[src/rtl/fft_spi_in.sv]
// SPI mode-0 slave receiver: collects N words of MSB bits into one frame and
// publishes it on data_bus with a one-cycle frame_valid strobe.
module fft_spi_in #(
  parameter int N       = 32,
  parameter int MSB     = 8,
  parameter int TIMEOUT = 4096
) (
  input  logic               clk,
  input  logic               rst_l,
  input  logic               sclk,
  input  logic               mosi,
  input  logic               cs,
  output logic [N*MSB-1:0]   data_bus,
  output logic               frame_valid,
  output logic               frame_err
);

  localparam int WW = (N > 1) ? $clog2(N) : 1;
  localparam int BW = $clog2(MSB);
  localparam int TW = $clog2(TIMEOUT);

  typedef enum logic [1:0] {IDLE, RECV, DONE} state_t;

  state_t             r_state, w_state_nx;
  logic               r_sclk_s1, r_sclk_s2, r_sclk_h;
  logic               r_cs_s1, r_cs_s2, r_cs_h;
  logic               r_mosi_s1, r_mosi_s2, r_mosi_h;
  logic               r_rise, r_cs_rise, r_word_vld;
  logic [MSB-1:0]     r_shift;
  logic [BW-1:0]      r_bcnt;
  logic [WW-1:0]      r_wcnt, w_wcnt_nx, w_slot;
  logic [TW-1:0]      r_tcnt, w_tcnt_nx;
  logic [N*MSB-1:0]   r_stage;
  logic               w_sclk_rise, w_cs_rise, w_wr, w_tmo, w_publish;

  assign w_sclk_rise = r_sclk_s2 & ~r_sclk_h & ~r_cs_s2;
  assign w_cs_rise   = r_cs_s2 & ~r_cs_h;

  always_ff @(posedge clk or negedge rst_l) begin
    if (!rst_l) begin
      r_sclk_s1 <= 1'b0; r_sclk_s2 <= 1'b0; r_sclk_h <= 1'b0;
      r_cs_s1   <= 1'b1; r_cs_s2   <= 1'b1; r_cs_h   <= 1'b1;
      r_mosi_s1 <= 1'b0; r_mosi_s2 <= 1'b0; r_mosi_h <= 1'b0;
      r_rise    <= 1'b0;
      r_cs_rise <= 1'b0;
    end else begin
      r_sclk_s1 <= sclk; r_sclk_s2 <= r_sclk_s1; r_sclk_h <= r_sclk_s2;
      r_cs_s1   <= cs;   r_cs_s2   <= r_cs_s1;   r_cs_h   <= r_cs_s2;
      r_mosi_s1 <= mosi; r_mosi_s2 <= r_mosi_s1; r_mosi_h <= r_mosi_s2;
      r_rise    <= w_sclk_rise;
      r_cs_rise <= w_cs_rise;
    end
  end

  // r_mosi_h lines up with r_rise: it holds the synced mosi from the detect cycle.
  always_ff @(posedge clk or negedge rst_l) begin
    if (!rst_l) begin
      r_shift    <= '0;
      r_bcnt     <= '0;
      r_word_vld <= 1'b0;
    end else begin
      r_word_vld <= 1'b0;
      if (r_rise) r_shift <= {r_shift[MSB-2:0], r_mosi_h};
      if (w_tmo || r_cs_rise) begin
        r_bcnt <= '0;
      end else if (r_rise) begin
        if (r_bcnt == BW'(MSB-1)) begin
          r_bcnt     <= '0;
          r_word_vld <= 1'b1;
        end else begin
          r_bcnt <= r_bcnt + 1'b1;
        end
      end
    end
  end

  always_ff @(posedge clk or negedge rst_l) begin
    if (!rst_l) r_state <= IDLE;
    else        r_state <= w_state_nx;
  end

  always_comb begin
    w_state_nx = r_state;
    w_wcnt_nx  = r_wcnt;
    w_tcnt_nx  = '0;
    w_slot     = '0;
    w_wr       = 1'b0;
    w_tmo      = 1'b0;
    w_publish  = 1'b0;
    unique case (r_state)
      IDLE, DONE: begin
        w_publish = (r_state == DONE);
        w_wcnt_nx = '0;
        w_state_nx = IDLE;
        // A word landing during DONE opens the next frame in slot 0.
        if (r_word_vld) begin
          w_wr = 1'b1;
          if (N == 1) begin
            w_state_nx = DONE;
          end else begin
            w_wcnt_nx  = WW'(1);
            w_state_nx = RECV;
          end
        end
      end
      RECV: begin
        w_tcnt_nx = r_tcnt + 1'b1;
        if (r_word_vld) begin
          w_wr      = 1'b1;
          w_slot    = r_wcnt;
          w_tcnt_nx = '0;
          if (r_wcnt == WW'(N-1)) begin
            w_wcnt_nx  = '0;
            w_state_nx = DONE;
          end else begin
            w_wcnt_nx = r_wcnt + 1'b1;
          end
        end else if (r_tcnt == TW'(TIMEOUT-1)) begin
          w_tmo      = 1'b1;
          w_wcnt_nx  = '0;
          w_tcnt_nx  = '0;
          w_state_nx = IDLE;
        end
      end
      default: w_state_nx = IDLE;
    endcase
  end

  always_ff @(posedge clk or negedge rst_l) begin
    if (!rst_l) begin
      r_wcnt      <= '0;
      r_tcnt      <= '0;
      r_stage     <= '0;
      data_bus    <= '0;
      frame_valid <= 1'b0;
      frame_err   <= 1'b0;
    end else begin
      r_wcnt      <= w_wcnt_nx;
      r_tcnt      <= w_tcnt_nx;
      frame_valid <= w_publish;
      frame_err   <= w_tmo;
      if (w_publish) data_bus <= r_stage;
      for (int unsigned k = 0; k < N; k++) begin
        if (w_wr && (w_slot == WW'(k))) r_stage[k*MSB +: MSB] <= r_shift;
      end
    end
  end

endmodule
[config.mk]
export PLATFORM = ihp-sg13g2
export DESIGN_NAME = fft_spi_in
export DESIGN_NICKNAME = d
export VERILOG_FILES = /design/src/rtl/fft_spi_in.sv
export SDC_FILE = /design/constraint.sdc
export NUM_CORES = 1
export LEC_CHECK = 0
export BUFFER_PORTS_ARGS = -buffer_cell sg13g2_buf_2
export CAP_MARGIN = 15
export CORE_MARGIN = 18
export CORE_UTILIZATION = 30
export DETAILED_ROUTE_END_ITERATION = 7
export PLACE_DENSITY_LB_ADDON = 0.25
export SLEW_MARGIN = 20
export SYNTH_ARGS = -nofsm -noshare
export SYNTH_HDL_FRONTEND = slang
export SYNTH_SLANG_ARGS = --single-unit
[constraint.sdc]
create_clock -name clk -period 2.1 [get_ports clk]
set_input_delay 0.105 -clock clk [delete_from_list [all_inputs] [get_ports clk]]
set_output_delay 0.105 -clock clk [all_outputs]
set_load 0.02 [all_outputs]
==> impl_results.md <==
- Status: finished with violations
- Failing checks: fanout limit
- # DRC: 0
- Crit path cell chain: buf_1 -> nand3b_1 -> or3_1 -> nor3_2 -> mux2_1
- Clock transition at path regs: ~0.030 ns
- Mean Syn Cell Area: between 20 and 30 sq um
- Startpoint type of the worst setup path: register
- Gate count after technology mapping: 1336
- Hold depth: 0
- Post-synth top cells: 556 x dfrbpq_1, 520 x mux2_1, 44 x buf_1, 35 x nor2_1, 32 x buf_2
- Antenna Cells: 0
- Die W: 398 um
- Fmax: a little under 0.6 GHz
- Yosys cell types: 32
- LEAKAGE: about 5600 nW
- HP Class: reg -> reg
- Placed insts: around 1700
- Crit-path max FO: 8
- RSZ-0062 raised after global routing: no
- Initial Util: 0.303
- Setup TNS: 0 ns
- CP startpoint: r_state[1]
- Metal3 wire length: approximately 38 mm
- Combinational family with the most area after synthesis: multiplexers
- Worst hold margin: 0.193 ns
- Crit path DAT: around 2.0 ns
- Final Hold Violating Endpoints: 0
- #FFs+latches synth: around 560
- Period utilization: 0.814
- CTS tree: done
- Cell taking the most area after synthesis: dfrbpq_1
- Setup CP Type: reg -> reg
- Routed Antenna Nets: 0
- Metal2 WL: roughly 42 mm
- DP Wirelength: 59.5 mm
- Top Ports: between 200 and 300
- Reg2reg path depth: 5
- Fraction of layout cells with a size suffix above 1: 0.218
- Ys Warns: 1
- Wire length per cell: between 40 and 50 um
- Post-synthesis mux area share: 0.240
- Crit path time final: 1.71 ns
- Tap cells: 0
- Slowest cell on the critical path: or3_1
- Cell area after layout: ~0.047 sq mm
- Top FF cell, synth: dfrbpq_1
- Largest cells by area after synthesis: dfrbpq_1 69%, mux2_1 24%, buf_4 0.92%
- Finished Layout Cells: roughly 1800
- Slew Limit Fails: 0
- Post-synthesis sequential area ratio: 0.692
- Site row count: 95
- Initial antenna violation count: 0
- Setup slack, reg-to-reg: 0.39 ns
- Clock sinks: about 560
- Clk buf depth: 3
- Worst-skew pair later-pin latency: ~0.36 ns
- Die area: ~0.16 sq mm
- Clock skew: 0.0422 ns
- Xor-xnor portion of the synthesized cell area: 0.00516
- Number of vias per cell: 6.45
- CTS root buffer: buf_16
- Worst hold start: r_mosi_s2
- Gr ovfl total: 0
- Post-synthesis simple-gate area fraction: 0.0262
- Placer Congestion: roughly 0.5
- TritonRoute pass-1 iters: 4
- Post-CTS resize count: 0
- Max-fanout violation count: 1
- Worst r2r src: r_state[1]
- CP required: ~2.3 ns
- Most instantiated library cell after synthesis: dfrbpq_1
- Worst Tran Pin Value: between 0.4 and 0.5 ns
- Initial detailed-routing violation count: 470
- Maximum vdd drop: around 17 mV
- Slowest Stage Delay on Critical Path: ~0.42 ns
- Core area: 0.130 sq mm
- H-tree depth: 4
- Post-Syn Area: a little under 0.04 sq mm
- Vias in the first global route: roughly 13000
- Net Count, Synth: about 1300
- Pin count of the biggest net entering global routing: 17
- Relative slew slack: 0.808
- Power Density: 546 mW/mm^2
- Final nets: approximately 1800
- First-pass GRT wire length: approximately 110 mm
- CTS Buf Count: 87
- Die height: ~400 um
- Buffers added on ports: roughly 260
- DP Area: roughly 0.042 sq mm
- Post-synth top area share: 0.692
- Util after Layout: 0.359
- Complex-gate fraction of the synthesized area: 0.00391
- CP Capture Type: register
- # Max-Cap Violations: 0
- Area grow syn2layout: 18.4%
- Final Setup Violations: 0
- Routed WL: roughly 80 mm
- Metal4 wire length: between 200 and 300 um
- Total track usage: 0.0650
- Via count: around 12000
## through the flow
step / power, mW / setup slack (ns)
2_1_floorplan: 14.9 / 0.990
5_1_grt: 26.2 / 0.236
3_3_place_gp: 15.6 / 0.373
6_report: 25.5 / 0.391
4_1_cts: 25.7 / 0.382
3_5_place_dp: 15.7 / 0.322
## cells by family after synthesis
kind of cell	count (synthesis)
xor+xnor	14
compound gates	14
simple gates	112
mux	520
buf+inv	120
flops	556
## cells in the final DEF (no fill, tap or decap), drive strengths merged, types with 4 or more instances in the layout
master | netlist | routed
nand4 | 7 | 7
nor2b | 9 | 9
nor3 | 6 | 6
mux2 | 520 | 520
and2 | 7 | 7
nand2 | 17 | 17
inv | 6 | 7
buf | 114 | 580
nor2 | 42 | 42
a22oi | 4 | 4
xor2 | 6 | 6
nand3 | 10 | 10
a21o | 4 | 4
xnor2 | 8 | 8
dfrbpq | 556 | 556
## worst paths after layout
kind | end
setup / recovery | r_stage[101]
hold / removal | r_mosi_h
setup reg to reg | r_stage[101]
hold reg to reg | r_mosi_h
max in group asynchronous | data_bus[51]
min in group asynchronous | data_bus[8]
## state kept, by name, summed over array words and instances (netlist names), 2 cells and up
register  count
r_tcnt       12
r_bcnt        3
data_bus    256
r_state       2
r_shift       8
r_wcnt        5
r_stage     256
## power breakdown
group          internal [mW]  switching (mW)  total, mW
Combinational          0.167           0.732      0.899
Sequential              14.4           0.133       14.6
Clock                   6.71            3.29       10.0
## critical path, delay by kind of cell, from the launching register on
kind,cells,cell delay [ns]
flops,1,0.23
mux,1,0.23
simple gates,3,1.01
buf+inv,1,0.15
## metal layers
layer / track usage / up-vias / part of all wire
Metal5: 0 / - / 0
Metal4: 0 / 0 / 0.0037
Metal3: 0.112 / 48 / 0.47
Metal2: 0.151 / 5540 / 0.52
Metal1: - / 6056 / -
## timing repair
action / CTS / global route
hold buffers: 3 / 0
setup buffers: 0 / 0
endpoints found under the hold margin: 3 / 0
## area by class of cell
class,instances,area (sq um)
multi-input cells,660,10800
fillers,7694,83300
clock inverters,1,10.9
clock buffers,97,4400
inverters,6,32.7
repair buffers,486,4120
flip-flops and latches,556,27200
Power figures use the tool's default switching activity.
